--- config.mk ---
export PLATFORM = asap7
export DESIGN_NAME = countdown_req_master_flat
export DESIGN_NICKNAME = d
export VERILOG_FILES = /design/src/rtl/countdown_req_pkg.sv /design/src/rtl/countdown_req_master_if.sv /design/src/rtl/countdown_req_master_stall_watchdog.sv /design/src/rtl/countdown_req_master.sv /design/src/flat_wrapper.sv
export SDC_FILE = /design/constraint.sdc
export NUM_CORES = 1
export LEC_CHECK = 0
export BUFFER_PORTS_ARGS = -buffer_cell BUFx2_ASAP7_75t_R
export CAP_MARGIN = 10
export CORE_MARGIN = 1
export CORE_UTILIZATION = 47
export CORNER = BC
export DETAILED_ROUTE_END_ITERATION = 6
export GPL_ROUTABILITY_DRIVEN = 0
export HOLD_SLACK_MARGIN = 15.0
export PLACE_DENSITY = 0.75
export RECOVER_POWER = 100
export SYNTH_ARGS = -nofsm -noshare
export SYNTH_HDL_FRONTEND = slang
export SYNTH_SLANG_ARGS = --single-unit
export TNS_END_PERCENT = 20
--- constraint.sdc ---
# times in ps, capacitances in fF
create_clock -name clk -period 140 [get_ports clk]
set_input_delay 28 -clock clk [delete_from_list [all_inputs] [get_ports clk]]
set_output_delay 28 -clock clk [all_outputs]
set_load 3 [all_outputs]
--- src/rtl/countdown_req_pkg.sv ---
// Shared types and default sizing for the countdown request master.
package countdown_req_pkg;

  typedef enum logic {IDLE, REQ} req_state_t;

  localparam int DEF_LEN_W       = 4;
  localparam int DEF_WAIT_W      = 4;
  localparam int DEF_MAX_WAIT    = 10;
  localparam int DEF_BUSY_CYCLES = 10;

endpackage

--- src/rtl/countdown_req_master_if.sv ---
// Command and request handshake bundle between upstream, the request master and its consumer.
interface countdown_req_master_if
  import countdown_req_pkg::*;
#(
  parameter int LEN_W = DEF_LEN_W
);
  logic             start_valid;
  logic             start_ready;
  logic [LEN_W-1:0] burst_len;
  logic             valid_out;
  logic             ready_in;

  modport master (
    input  start_valid, burst_len, ready_in,
    output start_ready, valid_out
  );

  modport slave (
    output start_valid, burst_len, ready_in,
    input  start_ready, valid_out
  );
endinterface

--- src/rtl/countdown_req_master_stall_watchdog.sv ---
// Consecutive-stall counter with saturation and a sticky timeout flag.
module req_stall_watchdog
  import countdown_req_pkg::*;
#(
  parameter int WAIT_W   = DEF_WAIT_W,
  parameter int MAX_WAIT = DEF_MAX_WAIT
) (
  input  logic              clk,
  input  logic              rst,
  input  logic              stall,
  input  logic              clear,
  input  logic              err_clr,
  output logic [WAIT_W-1:0] wait_cnt,
  output logic              err_timeout
);
  localparam logic [WAIT_W-1:0] WAIT_SAT = '1;
  localparam logic [WAIT_W-1:0] WAIT_LIM = WAIT_W'(MAX_WAIT);

  logic [WAIT_W-1:0] wait_cnt_q, wait_cnt_d;
  logic              err_timeout_q, err_timeout_d;
  logic              timeout_hit;

  // NOTE: every comb output gets a default first so no path leaves a latch.
  always_comb begin
    wait_cnt_d  = wait_cnt_q;
    timeout_hit = stall && (wait_cnt_q == WAIT_LIM);
    if (clear) begin
      wait_cnt_d = '0;
    end else if (stall && (wait_cnt_q != WAIT_SAT)) begin
      wait_cnt_d = wait_cnt_q + WAIT_W'(1);
    end
    // A new timeout outranks a simultaneous clear request.
    err_timeout_d = timeout_hit ? 1'b1 : (err_clr ? 1'b0 : err_timeout_q);
  end

  // NOTE: reset is synchronous active-low; state updates use non-blocking assignments only.
  always_ff @(posedge clk) begin
    if (!rst) begin
      wait_cnt_q    <= '0;
      err_timeout_q <= 1'b0;
    end else begin
      wait_cnt_q    <= wait_cnt_d;
      err_timeout_q <= err_timeout_d;
    end
  end

  assign wait_cnt    = wait_cnt_q;
  assign err_timeout = err_timeout_q;
endmodule

--- src/rtl/countdown_req_master.sv ---
// Burst request initiator with valid-hold, stall watchdog and completion pulse.
// Optional consumer busy-time monitor enabled by COUNTDOWN_REQ_PROTO_CHECK_EN.
module countdown_req_master
  import countdown_req_pkg::*;
#(
  parameter int LEN_W    = DEF_LEN_W,
  parameter int MAX_WAIT = DEF_MAX_WAIT,
  parameter int WAIT_W   = DEF_WAIT_W
`ifdef COUNTDOWN_REQ_PROTO_CHECK_EN
  , parameter int BUSY_CYCLES = DEF_BUSY_CYCLES
`endif
) (
  input  logic                   clk,
  input  logic                   rst,
  countdown_req_master_if.master bus,
  output logic                   done,
  output logic [LEN_W-1:0]       remaining,
  output logic [WAIT_W-1:0]      wait_cnt,
  output logic [7:0]             acc_cnt,
  input  logic                   err_clr,
  output logic                   err_timeout
`ifdef COUNTDOWN_REQ_PROTO_CHECK_EN
  , output logic                 err_proto
`endif
);
  req_state_t       state_q, state_d;
  logic [LEN_W-1:0] remaining_q, remaining_d;
  logic             valid_q, valid_d;
  logic             done_q, done_d;
  logic [7:0]       acc_q, acc_d;
  logic             handshake;

  assign handshake = valid_q && bus.ready_in;

  always_comb begin
    state_d     = state_q;
    remaining_d = remaining_q;
    valid_d     = valid_q;
    done_d      = 1'b0;
    acc_d       = acc_q;
    unique case (state_q)
      IDLE: begin
        valid_d = 1'b0;
        if (bus.start_valid) begin
          if (bus.burst_len != '0) begin
            state_d     = REQ;
            remaining_d = bus.burst_len;
            valid_d     = 1'b1;
          end else begin
            done_d = 1'b1;
          end
        end
      end
      REQ: begin
        // Valid is held until the consumer takes the request, timeout or not.
        valid_d = 1'b1;
        if (handshake) begin
          remaining_d = remaining_q - LEN_W'(1);
          acc_d       = acc_q + 8'd1;
          if (remaining_q == LEN_W'(1)) begin
            state_d = IDLE;
            valid_d = 1'b0;
            done_d  = 1'b1;
          end
        end
      end
      default: state_d = IDLE;
    endcase
  end

  always_ff @(posedge clk) begin
    if (!rst) begin
      state_q     <= IDLE;
      remaining_q <= '0;
      valid_q     <= 1'b0;
      done_q      <= 1'b0;
      acc_q       <= '0;
    end else begin
      state_q     <= state_d;
      remaining_q <= remaining_d;
      valid_q     <= valid_d;
      done_q      <= done_d;
      acc_q       <= acc_d;
    end
  end

  req_stall_watchdog #(
    .WAIT_W   (WAIT_W),
    .MAX_WAIT (MAX_WAIT)
  ) u_watchdog (
    .clk         (clk),
    .rst         (rst),
    .stall       (valid_q && !bus.ready_in),
    .clear       (handshake || (state_q == IDLE)),
    .err_clr     (err_clr),
    .wait_cnt    (wait_cnt),
    .err_timeout (err_timeout)
  );

  assign bus.start_ready = (state_q == IDLE);
  assign bus.valid_out   = valid_q;
  assign done            = done_q;
  assign remaining       = remaining_q;
  assign acc_cnt         = acc_q;

`ifdef COUNTDOWN_REQ_PROTO_CHECK_EN
  localparam int BW = $clog2(BUSY_CYCLES + 2);

  logic [BW-1:0] busy_q, busy_d;
  logic          mon_q, mon_d;
  logic          err_proto_q, err_proto_d;
  logic          proto_hit;

  // After each accept the consumer must stay low exactly BUSY_CYCLES cycles.
  always_comb begin
    busy_d    = busy_q;
    mon_d     = mon_q;
    proto_hit = 1'b0;
    if (mon_q) begin
      if (!bus.ready_in) begin
        if (busy_q != '1) busy_d = busy_q + BW'(1);
      end else begin
        proto_hit = (busy_q != BW'(BUSY_CYCLES));
        mon_d     = 1'b0;
      end
    end
    if (handshake) begin
      mon_d  = 1'b1;
      busy_d = '0;
    end
    err_proto_d = proto_hit ? 1'b1 : (err_clr ? 1'b0 : err_proto_q);
  end

  always_ff @(posedge clk) begin
    if (!rst) begin
      busy_q      <= '0;
      mon_q       <= 1'b0;
      err_proto_q <= 1'b0;
    end else begin
      busy_q      <= busy_d;
      mon_q       <= mon_d;
      err_proto_q <= err_proto_d;
    end
  end

  assign err_proto = err_proto_q;
`endif
endmodule

--- src/flat_wrapper.sv ---
// flat-port wrapper written by rule: the top's interface ports become plain ports
module countdown_req_master_flat import countdown_req_pkg::*;
#(
  parameter int LEN_W    = DEF_LEN_W,
  parameter int MAX_WAIT = DEF_MAX_WAIT,
  parameter int WAIT_W   = DEF_WAIT_W

)
  (clk, rst, done, remaining, wait_cnt, acc_cnt, err_clr, err_timeout, bus_start_valid, bus_burst_len, bus_ready_in, bus_start_ready, bus_valid_out);
  countdown_req_master_if #(.LEN_W(LEN_W)) bus_i ();
  input  logic clk;
  input  logic rst;
  output logic done;
  output logic [LEN_W-1:0] remaining;
  output logic [WAIT_W-1:0] wait_cnt;
  output logic [7:0] acc_cnt;
  input  logic err_clr;
  output logic err_timeout;
  input wire logic [$bits(bus_i.start_valid)-1:0] bus_start_valid;
  input wire logic [$bits(bus_i.burst_len)-1:0] bus_burst_len;
  input wire logic [$bits(bus_i.ready_in)-1:0] bus_ready_in;
  output wire logic [$bits(bus_i.start_ready)-1:0] bus_start_ready;
  output wire logic [$bits(bus_i.valid_out)-1:0] bus_valid_out;
  assign bus_i.start_valid = bus_start_valid;
  assign bus_i.burst_len = bus_burst_len;
  assign bus_i.ready_in = bus_ready_in;
  assign bus_start_ready = bus_i.start_ready;
  assign bus_valid_out = bus_i.valid_out;
  countdown_req_master #(.LEN_W(LEN_W), .MAX_WAIT(MAX_WAIT), .WAIT_W(WAIT_W)) u_core (.clk(clk), .rst(rst), .bus(bus_i), .done(done), .remaining(remaining), .wait_cnt(wait_cnt), .acc_cnt(acc_cnt), .err_clr(err_clr), .err_timeout(err_timeout));
endmodule
==> results of run 1 <==
[per-layer routing]
layer	global-route usage, %	wire length, um	share of wire (%)	up-vias
M7	0	0	0	-
M6	0	0	0	0
M5	3.49	19	6.3	0
M4	2.14	20	6.6	20
M3	13.6	147	49	54
M2	14.1	115	38	635
M1	-	-	-	519
[cells by family (layout without fill, tap and decap cells)]
group | after synthesis | after routing
AOI/OAI and AO/OA | 29 | 29
xor gates and xnor gates | 2 | 2
buffers and inverters | 28 | 87
DFF | 19 | 19
and+or+nand+nor | 40 | 40
[final cells by class]
class | count | area (um2) | share of cell area [%]
inverters | 23 | 1.21 | 5.68
flip-flops and latches | 19 | 5.54 | 26.0
clock buffers | 4 | 0.292 | 1.37
repair buffers | 60 | 5.63 | 26.4
well taps | 40 | 1.17 | 5.48
multi-input cells | 71 | 7.45 | 35.0
[synth_stat cells (all sizes together)]
cell type	number	area [um2]
INV	23	1.06
DFFHQN	19	5.54
AND3	9	0.802
OA21	9	0.919
AO21	8	0.714
AND2	6	0.525
OR4	6	0.627
BUF	5	0.700
OA211	5	0.583
AND4	4	0.408
NOR2	4	0.350
OR3	4	0.350
NAND2	3	0.262
AOI211	2	0.350
AOI21	2	0.233
OR2	2	0.204
XNOR2	2	0.321
AND5	1	0.117
AO22	1	0.131
AO32	1	0.117
NOR3	1	0.160
OAI21	1	0.117
[repair_timing]
action / 4_1_cts / 5_1_grt
endpoints found under the hold margin: 2 / 0
setup endpoints to repair: 15 / 23
gates resized for setup: 25 / 8
cloned: 0 / 0
hold buffers: 2 / 0
pin swaps: 4 / 3
setup buffers: 5 / 3
[critical path: stages, from the launching register on]
cell,delay [ps]
DFFHQNx1_ASAP7_75t_R,45
BUFx6f_ASAP7_75t_R,18
INVx5_ASAP7_75t_R,6
BUFx6f_ASAP7_75t_R,12
BUFx6f_ASAP7_75t_R,12
[through the flow]
step	setup TNS (ps)	cells	utilization (%)	power, W
2_1_floorplan	-190	118	-	0.000306
3_3_place_gp	-44.0	203	64.6	0.000341
3_5_place_dp	-50.9	203	64.6	0.000342
4_1_cts	-76.9	214	70.0	0.000452
5_1_grt	-170	217	71.6	0.000470
6_report	-95.8	217	71.6	0.000457
[flip-flops by register name, summed over array words and instances, names as in the netlist]
| register | flops |
|---|---|
| u_core.u_watchdog.wait_cnt | 4 |
| u_core.bus.valid_out | 1 |
| u_core.remaining | 4 |
| u_core.done | 1 |
| u_core.u_watchdog.err_timeout | 1 |
| u_core.acc_cnt | 8 |
[layout by cell type (no fill, tap or decap)]
cell,netlist,layout
AO21x2_ASAP7_75t_R,1,1
OA21x2_ASAP7_75t_R,9,9
NOR2x1_ASAP7_75t_R,4,4
OR3x1_ASAP7_75t_R,4,4
BUFx3_ASAP7_75t_R,0,31
BUFx2_ASAP7_75t_R,2,22
OR2x4_ASAP7_75t_R,1,1
INVx2_ASAP7_75t_R,0,7
INVx5_ASAP7_75t_R,1,1
XNOR2x2_ASAP7_75t_R,2,2
INVx4_ASAP7_75t_R,0,1
NAND2x1_ASAP7_75t_R,3,3
OR4x2_ASAP7_75t_R,1,1
OA211x2_ASAP7_75t_R,5,5
AOI211x1_ASAP7_75t_R,2,2
INVx1_ASAP7_75t_R,22,14
NOR3x1_ASAP7_75t_R,1,1
AO22x1_ASAP7_75t_R,1,1
BUFx6f_ASAP7_75t_R,2,11
AO32x1_ASAP7_75t_R,1,1
AND2x4_ASAP7_75t_R,0,1
AOI21x1_ASAP7_75t_R,2,2
AND5x1_ASAP7_75t_R,1,1
OR2x2_ASAP7_75t_R,1,1
OR4x1_ASAP7_75t_R,5,5
AND3x4_ASAP7_75t_R,0,1
AO21x1_ASAP7_75t_R,7,7
AND2x2_ASAP7_75t_R,6,5
AND4x1_ASAP7_75t_R,4,4
OAI21x1_ASAP7_75t_R,1,1
DFFHQNx1_ASAP7_75t_R,19,19
AND3x1_ASAP7_75t_R,8,8
[worst max-delay path by stage]
stage | startpoint | to | cells after the start
after floorplan | u_core.bus.valid_out$_SDFF_PN0_ | u_core.acc_cnt[7]$_SDFFE_PN0P_ | 6
after global placement | u_core.bus.valid_out$_SDFF_PN0_ | u_core.remaining[0]$_SDFFE_PN0P_ | 5
after detailed placement | u_core.bus.valid_out$_SDFF_PN0_ | u_core.u_watchdog.wait_cnt[1]$_SDFFE_PP0P_ | 5
after CTS | u_core.bus.valid_out$_SDFF_PN0_ | bus_valid_out | 4
after global routing | u_core.bus.valid_out$_SDFF_PN0_ | bus_valid_out | 4
final | u_core.bus.valid_out$_SDFF_PN0_ | bus_valid_out | 4
[power by group through the flow]
stage / logic, W / registers (W) / clock network [W]
final: 0.000135 / 0.000220 / 0.000102
after global routing: 0.000140 / 0.000221 / 0.000109
after CTS: 0.000128 / 0.000220 / 0.000104
after detailed placement: 0.000113 / 0.000230 / 0
after global placement: 0.000112 / 0.000229 / 0
after floorplan: 0.0000747 / 0.000231 / 0
==> flow_metrics.py, run 1 <==
metrics = {
    "run_status": {
        "status": "finished, violations left",
        "violated_checks": "setup timing",
    },
    "logic_synthesis": {
        "mappedNetlistArea_um2": 14.6,
        "mean_post_synth_cell_area_um2": 0.124,
        "post_synth_xor_area_fraction_pct": 2.20,
        "yosys_reg_bits": 19,
        "post_synthesis_simple_gate_area_fraction_pct": 26.1,
        "synth.yosys.warnings": 1,
        "synth.lib_cells_used.distinct": 29,
        "main_combinational_cell_family_by_area_after_synthesis": "simple AND/OR/NAND/NOR gates",
        "synth-seq-area-share_pct": 38.0,
        "synth_compound_area_share_pct": 21.7,
        "synth_adder_area_share_pct": 0,
        "synth_fp_nets": 127,
        "netlist_instances": 118,
    },
    "floorplan": {
        "die_y_um": 7.57,
        "floorplan.rows": 20,
        "chipWidth_um": 7.57,
        "floorplan.initialDensity_pct": 49.1,
        "std_cell_core_area_um2": 29.7,
        "die-area_um2": 57.3,
        "io_pins": 29,
    },
    "final_layout": {
        "area_growth_syn_to_layout_pct": 45.8,
        "final_layout_size_suffix_gt1_share_pct": 56.5,
        "final_area_um2": 21.3,
        "fin_nets": 187,
        "diodes": 0,
        "nFillCells": 150,
    },
    "hold_path": {
        "worst_hold_launch": "bus_start_valid",
        "min_to": "u_core.done$_SDFF_PN0_",
        "worst_hold_class": "in2reg",
        "holdPathStages": 3,
    },
    "pwr": {
        "power.share.combinational_pct": 29.5,
        "seq_power_share_pct": 48.2,
        "power_report.internal_total_w": 0.000329,
        "ir_worst_vdd_v": 0.0133,
        "switching_power_w": 0.000128,
        "powerDensity_nw_per_um2": 21500,
        "leakagePower_nw": 15.4,
        "switching_share_pct": 27.9,
        "clkPwrFrac_pct": 22.3,
    },
    "worst_setup_path": {
        "rr_endpoint": "u_core.acc_cnt[7]$_SDFFE_PN0P_",
        "crit_required_ps": 112,
        "arrival_ps": 128,
        "cp-end-kind": "output pin",
        "worstReg2RegStart": "u_core.bus.valid_out$_SDFF_PN0_",
        "timing.critical_path.from_type": "flip-flop",
        "worst-r2r-cell-count": 5,
        "regToRegSetupSlack_ps": -14,
        "timing.setup.critical_path_class": "reg2out",
        "path_max_fanout": 5,
    },
    "global_route": {
        "gr-total-overflow": 0,
        "first_global_vias": 1264,
        "pin_count_of_the_biggest_net_entering_global_routing": 11,
        "wire_length_of_the_first_global_routing_pass_um": 521,
        "grt_usage_pct": 6.80,
    },
    "timing": {
        "timing.max_slew.rel_slack_pct": 89.5,
        "timing.final.max_slew_violations": 0,
        "fmax_mhz": 6410,
        "clock_skew_ps": 2.51,
        "min_period_ps": 156,
        "setup_violations": 17,
        "fin_worst_hold_slack_ps": 21.1,
        "min_period_over_period_pct": 111,
        "max_slew.worst_pin.slew_ps": 33.6,
        "post-route-worst-setup-slack_ps": -15.9,
        "hold_viol": 0,
        "grt_setup_unrepaired": "true",
    },
    "place": {
        "dp_worst_slack_ps": -10.7,
        "place_hpwl_um": 236,
        "postPlaceCellArea_um2": 19.2,
        "numPortBuffers": 28,
    },
    "cts": {
        "cts_max_level": 1,
        "tritoncts": "built",
        "max_root_sink_buffers": 2,
        "clk_latency_ps": 34,
        "clock-root-buffer": "BUFx2_ASAP7_75t_R",
        "cts_inserted_buffers": 3,
        "clock_sink_count": 19,
        "clkTransAtPathRegs_ps": 24,
    },
    "drt": {
        "detail_route.wirelength_um": 302,
        "routed_wire_length_per_instance_um": 1.39,
        "starting_drc_count_in_detailed_routing": 18,
        "number_of_routed_nets_with_antenna_violations": 0,
        "firstDrtPassIters": 2,
        "drc": 0,
        "vias": 1228,
        "drt-vias-per-instance": 5.66,
    },
    "run": {
        "max_cap_violations": 0,
    },
}
(Power assumes the default switching activity.)
==> inputs of run 2 (changes only) <==
Settings changed: ABC_AREA set to 1, CORE_UTILIZATION 47 to 49, PLACE_DENSITY 0.75 to 0.76.
==> run 2 against run 1 <==
Net effect: the run still ends with setup timing unresolved; cell area up 18%; cell count up 15%; worst setup slack better by 0.36 ps; global-route usage up 0.45 points; non-clock buffer count up 3; combinational power up 16%; clock skew down 0.078 ps; fmax up 0.23%; sequential power about the same; total power up 5.7%.
==> flow_metrics.py, run 2 <==
metrics = {
    "cts": {
        "cts_inserted_buffers": 3,
        "tritoncts": "built",
        "cts_max_level": 1,
        "clock-root-buffer": "BUFx2_ASAP7_75t_R",
        "clock_sink_count": 19,
        "clk_latency_ps": 34,
        "max_root_sink_buffers": 2,
        "clkTransAtPathRegs_ps": 23,
    },
    "floorplan": {
        "die-area_um2": 63.0,
        "chipWidth_um": 7.94,
        "die_y_um": 7.94,
        "std_cell_core_area_um2": 33.4,
        "io_pins": 29,
        "floorplan.rows": 21,
        "floorplan.initialDensity_pct": 51.8,
    },
    "logic_synthesis": {
        "asr_flop_ratio_synth_pct": 0,
        "synth-seq-area-share_pct": 32.1,
        "netlist_instances": 144,
        "synth_compound_area_share_pct": 23.8,
        "post-synth-top-area-cell": "DFFHQNx1_ASAP7_75t_R",
        "netlist_top_cells_area": "DFFHQNx1_ASAP7_75t_R, AOI21x1_ASAP7_75t_R, NAND2x1_ASAP7_75t_R",
        "netlist_top_cells_count": "INVx1_ASAP7_75t_R, DFFHQNx1_ASAP7_75t_R, NAND2x1_ASAP7_75t_R",
        "mean_post_synth_cell_area_um2": 0.120,
        "synth.lib_cells_used.distinct": 23,
        "post_synthesis_simple_gate_area_fraction_pct": 31.1,
        "synth_fp_nets": 153,
        "yosys_reg_bits": 19,
        "post_synth_xor_area_fraction_pct": 2.78,
        "synthDominantCellAreaShare_pct": 32.1,
        "synth_top_flop_cell": "DFFHQNx1_ASAP7_75t_R",
        "main_combinational_cell_family_by_area_after_synthesis": "simple AND/OR/NAND/NOR gates",
        "mappedNetlistArea_um2": 17.3,
        "synth.yosys.warnings": 1,
        "synth_most_common_cell": "INVx1_ASAP7_75t_R",
        "synth_adder_area_share_pct": 0,
    },
    "timing": {
        "timing.max_slew.rel_slack_pct": 89.2,
        "clock_skew_ps": 2.43,
        "min_period_ps": 156,
        "hold_viol": 0,
        "post-route-worst-setup-slack_ps": -15.5,
        "grt_setup_unrepaired": "true",
        "timing.final.max_slew_violations": 0,
        "max_slew.worst_pin.slew_ps": 34.4,
        "min_period_over_period_pct": 111,
        "setup_violations": 22,
        "fmax_mhz": 6430,
    },
    "worst_setup_path": {
        "rr_endpoint": "u_core.remaining[3]$_SDFFE_PN0P_",
        "cp-end-kind": "output pin",
        "worst-r2r-cell-count": 8,
        "worst_path_most_repeated_cell": "BUFx6f_ASAP7_75t_R",
        "regToRegSetupSlack_ps": -15,
        "worstReg2RegStart": "u_core.bus.valid_out$_SDFF_PN0_",
        "critPathCapture": "bus_valid_out",
        "worst_path_largest_cell_delay_ps": 45,
        "critical_path.cell_chain": "BUFx6f > INVx8 > BUFx12f > BUFx6f",
        "timing.critical_path.from_type": "flip-flop",
        "arrival_ps": 128,
        "crit_path_start": "u_core.bus.valid_out$_SDFF_PN0_",
        "cp_num_buf_inv": 4,
        "critical-path-slowest-cell": "DFFHQNx1_ASAP7_75t_R",
        "cpLargestDelayFamily": "buffers and inverters",
        "path_max_fanout": 2,
        "crit_required_ps": 112,
        "worst-path-stages": 4,
        "timing.setup.critical_path_class": "reg2out",
    },
    "drt": {
        "drc": 0,
        "firstDrtPassIters": 2,
        "detail_route.wirelength_um": 340,
        "number_of_routed_nets_with_antenna_violations": 0,
        "starting_drc_count_in_detailed_routing": 19,
        "vias": 1361,
        "routed_wire_length_per_instance_um": 1.37,
        "drt-vias-per-instance": 5.47,
    },
    "final_layout": {
        "final_layout_size_suffix_gt1_share_pct": 50.7,
        "non_filler_instance_count_after_layout": 249,
        "diodes": 0,
        "fin_nets": 217,
        "layout.area.seq_um2": 5.58,
        "mostFrequentLayoutCells": "BUFx3_ASAP7_75t_R, NAND2x1_ASAP7_75t_R, BUFx2_ASAP7_75t_R, DFFHQNx1_ASAP7_75t_R",
        "largest_register_ffs": 8,
        "area_growth_syn_to_layout_pct": 45.9,
        "finish.utilization_pct": 75.5,
        "nFillCells": 179,
        "layout_commonest_cell": "BUFx3_ASAP7_75t_R",
        "multiInputGateArea_um2": 10.1,
    },
    "place": {
        "post-place-cells": 235,
        "place_hpwl_um": 271,
        "numPortBuffers": 28,
    },
    "pwr": {
        "leakagePower_nw": 17.9,
        "post-layout-total-power_w": 0.000483,
        "ir_worst_vdd_v": 0.0123,
        "powerDensity_nw_per_um2": 19200,
    },
    "global_route": {
        "pin_count_of_the_biggest_net_entering_global_routing": 11,
        "gr-total-overflow": 0,
        "first_global_vias": 1423,
        "wire_length_of_the_first_global_routing_pass_um": 579,
        "grt_usage_pct": 7.25,
    },
    "hold_path": {
        "worst_hold_class": "in2reg",
        "holdPathStages": 3,
    },
    "run_status": {
        "status": "finished, violations left",
        "violated_checks": "setup timing",
    },
    "run": {
        "max_cap_violations": 0,
    },
}
[run 2: cell count changes after synthesis, moves of 3 or more]
cell,previous run,this run
AND3x1_ASAP7_75t_R,8,3
AOI21x1_ASAP7_75t_R,2,13
INVx1_ASAP7_75t_R,22,27
NAND2x1_ASAP7_75t_R,3,17
NOR2x1_ASAP7_75t_R,4,14
NOR2x2_ASAP7_75t_R,0,4
NOR3x1_ASAP7_75t_R,1,4
OA211x2_ASAP7_75t_R,5,0
OA21x2_ASAP7_75t_R,9,4
OAI21x1_ASAP7_75t_R,1,11
OR3x1_ASAP7_75t_R,4,0
OR4x1_ASAP7_75t_R,5,0
XOR2x2_ASAP7_75t_R,0,3
[run 2: layer usage]
metal | global-route usage [%] | routed length, um
M2 | 13.8 | 116
M7 | 0 | 0
M4 | 2.20 | 21
M3 | 16.9 | 186
M5 | 1.93 | 15
M6 | 0 | 0
[run 2: worst min-delay path by stage]
| stage | from | to | slack, ps |
|---|---|---|---|
| final | bus_ready_in | u_core.bus.valid_out$_SDFF_PN0_ | 17 |
| after floorplan | bus_ready_in | u_core.bus.valid_out$_SDFF_PN0_ | 38 |
| after global placement | u_core.u_watchdog.wait_cnt[3]$_SDFFE_PP0P_ | u_core.u_watchdog.wait_cnt[3]$_SDFFE_PP0P_ | 43 |
| after detailed placement | u_core.u_watchdog.wait_cnt[3]$_SDFFE_PP0P_ | u_core.u_watchdog.wait_cnt[3]$_SDFFE_PP0P_ | 44 |
| after CTS | err_clr | u_core.u_watchdog.err_timeout$_SDFFE_PN0P_ | 18 |
| after global routing | bus_ready_in | u_core.bus.valid_out$_SDFF_PN0_ | 17 |
[run 2: logic make-up after synthesis]
group | after synthesis
buffers and inverters | 33
flip-flops | 19
AO/OA/AOI/OAI | 36
XOR/XNOR | 3
AND/OR/NAND/NOR | 53
[run 2: area by class of cell]
type	instances	area share (%)
Clock buffer	4	1.16
Inverter	29	6.48
Sequential cell	19	22.2
Multi-Input combinational cell	92	40.0
Timing Repair Buffer	63	25.3
Tap cell	42	4.86
[run 2: worst register-to-register path: cells and delay by family (launching register included)]
kind	cells	stage delay, ps
AO/OA/AOI/OAI	2	24
buffers and inverters	3	49
flip-flops	1	45
AND/OR/NAND/NOR	3	32
[run 2: per-stage QoR]
step / area (um2) / hold WS (ps) / setup TNS (ps) / setup slack (ps)
final: 25.2 / 17.4 / -171 / -15.5
after detailed placement: 22.5 / 43.6 / -74.6 / -13.1
after CTS: 24.7 / 17.7 / -170 / -16.0
after floorplan: 17.3 / 37.5 / -237 / -36.0
after global placement: 22.5 / 43.0 / -41.6 / -10.2
after global routing: 25.2 / 17.1 / -275 / -19.2
[run 2: where the power goes]
group | switching, W | total (W) | internal, W
combinational | 0.0000757 | 0.000157 | 0.0000810
clock | 0.0000645 | 0.000103 | 0.0000383
sequential | 0.00000897 | 0.000223 | 0.000214
[run 2: what timing repair did]
item	CTS	global route
pin swaps	7	4
setup buffers	8	1
endpoints found under the setup margin	24	35
endpoints found under the hold margin	3	0
hold buffers	1	0
resized for setup	40	15
==> inputs of run 3 (changes only) <==
Settings changed: CORE_UTILIZATION 49 to 42, PLACE_DENSITY 0.76 to 0.67.
==> run 3 against run 2 <==
Net effect: the run still ends with setup timing unresolved; wire length down 2.9%; die area up 12%; register-to-register slack better by 4 ps; sequential power about the same; fmax up 1.0%; count of clock-buffer cells in the layout unchanged; clock skew up 0.46 ps; critical path type unchanged.
==> flow_metrics.py, run 3 (same netlist as run 2, synthesis figures left out) <==
metrics = {
    "run_status": {
        "status": "finished, violations left",
        "violated_checks": "setup timing",
    },
    "floorplan": {
        "io_pins": 29,
        "die-area_um2": 70.8,
        "die_y_um": 8.41,
        "floorplan.rows": 23,
        "std_cell_core_area_um2": 39.6,
        "floorplan.initialDensity_pct": 43.7,
        "chipWidth_um": 8.41,
    },
    "place": {
        "place_hpwl_um": 269,
        "numPortBuffers": 28,
        "post-place-cells": 238,
    },
    "pwr": {
        "post-layout-total-power_w": 0.000479,
        "ir_worst_vdd_v": 0.00670,
        "leakagePower_nw": 17.7,
        "powerDensity_nw_per_um2": 19000,
    },
    "global_route": {
        "first_global_vias": 1427,
        "grt_usage_pct": 6.24,
        "pin_count_of_the_biggest_net_entering_global_routing": 11,
        "gr-total-overflow": 0,
        "wire_length_of_the_first_global_routing_pass_um": 572,
    },
    "worst_setup_path": {
        "critical-path-slowest-cell": "DFFHQNx1_ASAP7_75t_R",
        "timing.setup.critical_path_class": "reg2out",
        "regToRegSetupSlack_ps": -11,
        "worst-r2r-cell-count": 7,
        "arrival_ps": 126,
        "timing.critical_path.from_type": "flip-flop",
        "cp-end-kind": "output pin",
        "worst_path_largest_cell_delay_ps": 44,
        "crit_path_start": "u_core.bus.valid_out$_SDFF_PN0_",
        "worstReg2RegStart": "u_core.bus.valid_out$_SDFF_PN0_",
        "worst_path_most_repeated_cell": "BUFx6f_ASAP7_75t_R",
        "path_max_fanout": 2,
        "rr_endpoint": "u_core.remaining[2]$_SDFFE_PN0P_",
        "crit_required_ps": 112,
        "critical_path.cell_chain": "BUFx6f > INVx8 > BUFx12f > BUFx6f",
    },
    "drt": {
        "firstDrtPassIters": 2,
        "drt_m2_wl_um": 116,
        "vias": 1354,
        "detail_route.wirelength_um": 330,
        "drt-vias-per-instance": 5.35,
        "routed_m3_length_um": 178,
        "starting_drc_count_in_detailed_routing": 4,
        "dr_wl_m4_um": 18,
        "routed_wire_length_per_instance_um": 1.30,
        "number_of_routed_nets_with_antenna_violations": 0,
        "drc": 0,
    },
    "final_layout": {
        "final_layout_size_suffix_gt1_share_pct": 50.7,
        "diodes": 0,
        "non_filler_instance_count_after_layout": 253,
        "layout_commonest_cell": "BUFx3_ASAP7_75t_R",
        "finish.utilization_pct": 63.5,
        "nFillCells": 216,
        "fin_nets": 217,
        "largest_register_ffs": 8,
        "mostFrequentLayoutCells": "BUFx3_ASAP7_75t_R, NAND2x1_ASAP7_75t_R, BUFx2_ASAP7_75t_R, DFFHQNx1_ASAP7_75t_R, INVx1_ASAP7_75t_R",
        "area_growth_syn_to_layout_pct": 45.5,
    },
    "hold_path": {
        "min_to": "u_core.u_watchdog.err_timeout$_SDFFE_PN0P_",
        "holdPathStages": 4,
        "worst_hold_class": "in2reg",
        "worst_hold_launch": "err_clr",
    },
    "cts": {
        "max_root_sink_buffers": 2,
        "clock-root-buffer": "BUFx2_ASAP7_75t_R",
        "tritoncts": "built",
        "clock_sink_count": 19,
        "clkTransAtPathRegs_ps": 25,
        "cts_max_level": 1,
        "clk_latency_ps": 34,
        "cts_inserted_buffers": 3,
    },
    "timing": {
        "grt_setup_unrepaired": "true",
        "setup_violations": 16,
        "hold_viol": 0,
        "min_period_ps": 154,
        "post-route-worst-setup-slack_ps": -14.0,
        "timing.max_slew.rel_slack_pct": 89.3,
        "clock_skew_ps": 2.89,
        "fmax_mhz": 6490,
        "max_slew.worst_pin.slew_ps": 34.1,
        "min_period_over_period_pct": 110,
        "timing.final.max_slew_violations": 0,
    },
    "run": {
        "max_cap_violations": 0,
    },
}
## run 3: metrics by stage
stage | hold slack (ps) | setup WS, ps | TNS [ps] | area (um2)
6_report | 17.5 | -14.0 | -111 | 25.1
5_1_grt | 17.2 | -17.7 | -201 | 25.1
4_1_cts | 17.6 | -14.2 | -123 | 24.8
3_5_place_dp | 42.2 | -10.8 | -40.0 | 22.5
3_3_place_gp | 42.1 | -8.63 | -30.2 | 22.5
2_1_floorplan | 37.5 | -36.0 | -237 | 17.3
## run 3: cell type report
class                   instances  area [um2]  share of cell area [%]
well taps                      46        1.34                    5.34
multi-input cells              92        10.1                    40.1
inverters                      29        1.62                    6.44
repair buffers                 63        6.21                    24.7
clock buffers                   4       0.292                    1.16
flip-flops and latches         19        5.58                    22.2
## run 3: per-layer routing
metal  vias up  part of all wire (%)  track usage (%)
M1         576                     -                -
M6           0                     0                0
M4          21                   5.5             2.10
M2         713                    35             11.7
M5           0                   5.2             2.02
M7           -                     0                0
M3          44                    54             14.2
## run 3: where the power goes
group	leakage, nW	internal, W	total, W	switching (W)
clock	0.174	0.0000383	0.000103	0.0000652
combinational	14.3	0.0000773	0.000152	0.0000749
sequential	3.24	0.000215	0.000223	0.00000842
## run 3: worst max-delay path: cells and delay by family, from the launching register on
family,cells,cell delay [ps]
buffers and inverters,4,47
flip-flops,1,44
## run 3: worst max path at each step
stage,to,slack [ps],cells after the start
floorplan,u_core.acc_cnt[3]$_SDFFE_PN0P_,-36,8
global placement,u_core.acc_cnt[3]$_SDFFE_PN0P_,-9,8
detailed placement,u_core.acc_cnt[3]$_SDFFE_PN0P_,-11,8
CTS,bus_valid_out,-14,4
global route,bus_valid_out,-18,4
finish,bus_valid_out,-14,4
## run 3: what timing repair did
item,4_1_cts,5_1_grt
setup buffers,8,2
hold buffers,1,0
endpoints found under the setup margin,21,30
pin swaps,4,2
resized for setup,44,8
endpoints found under the hold margin,3,0
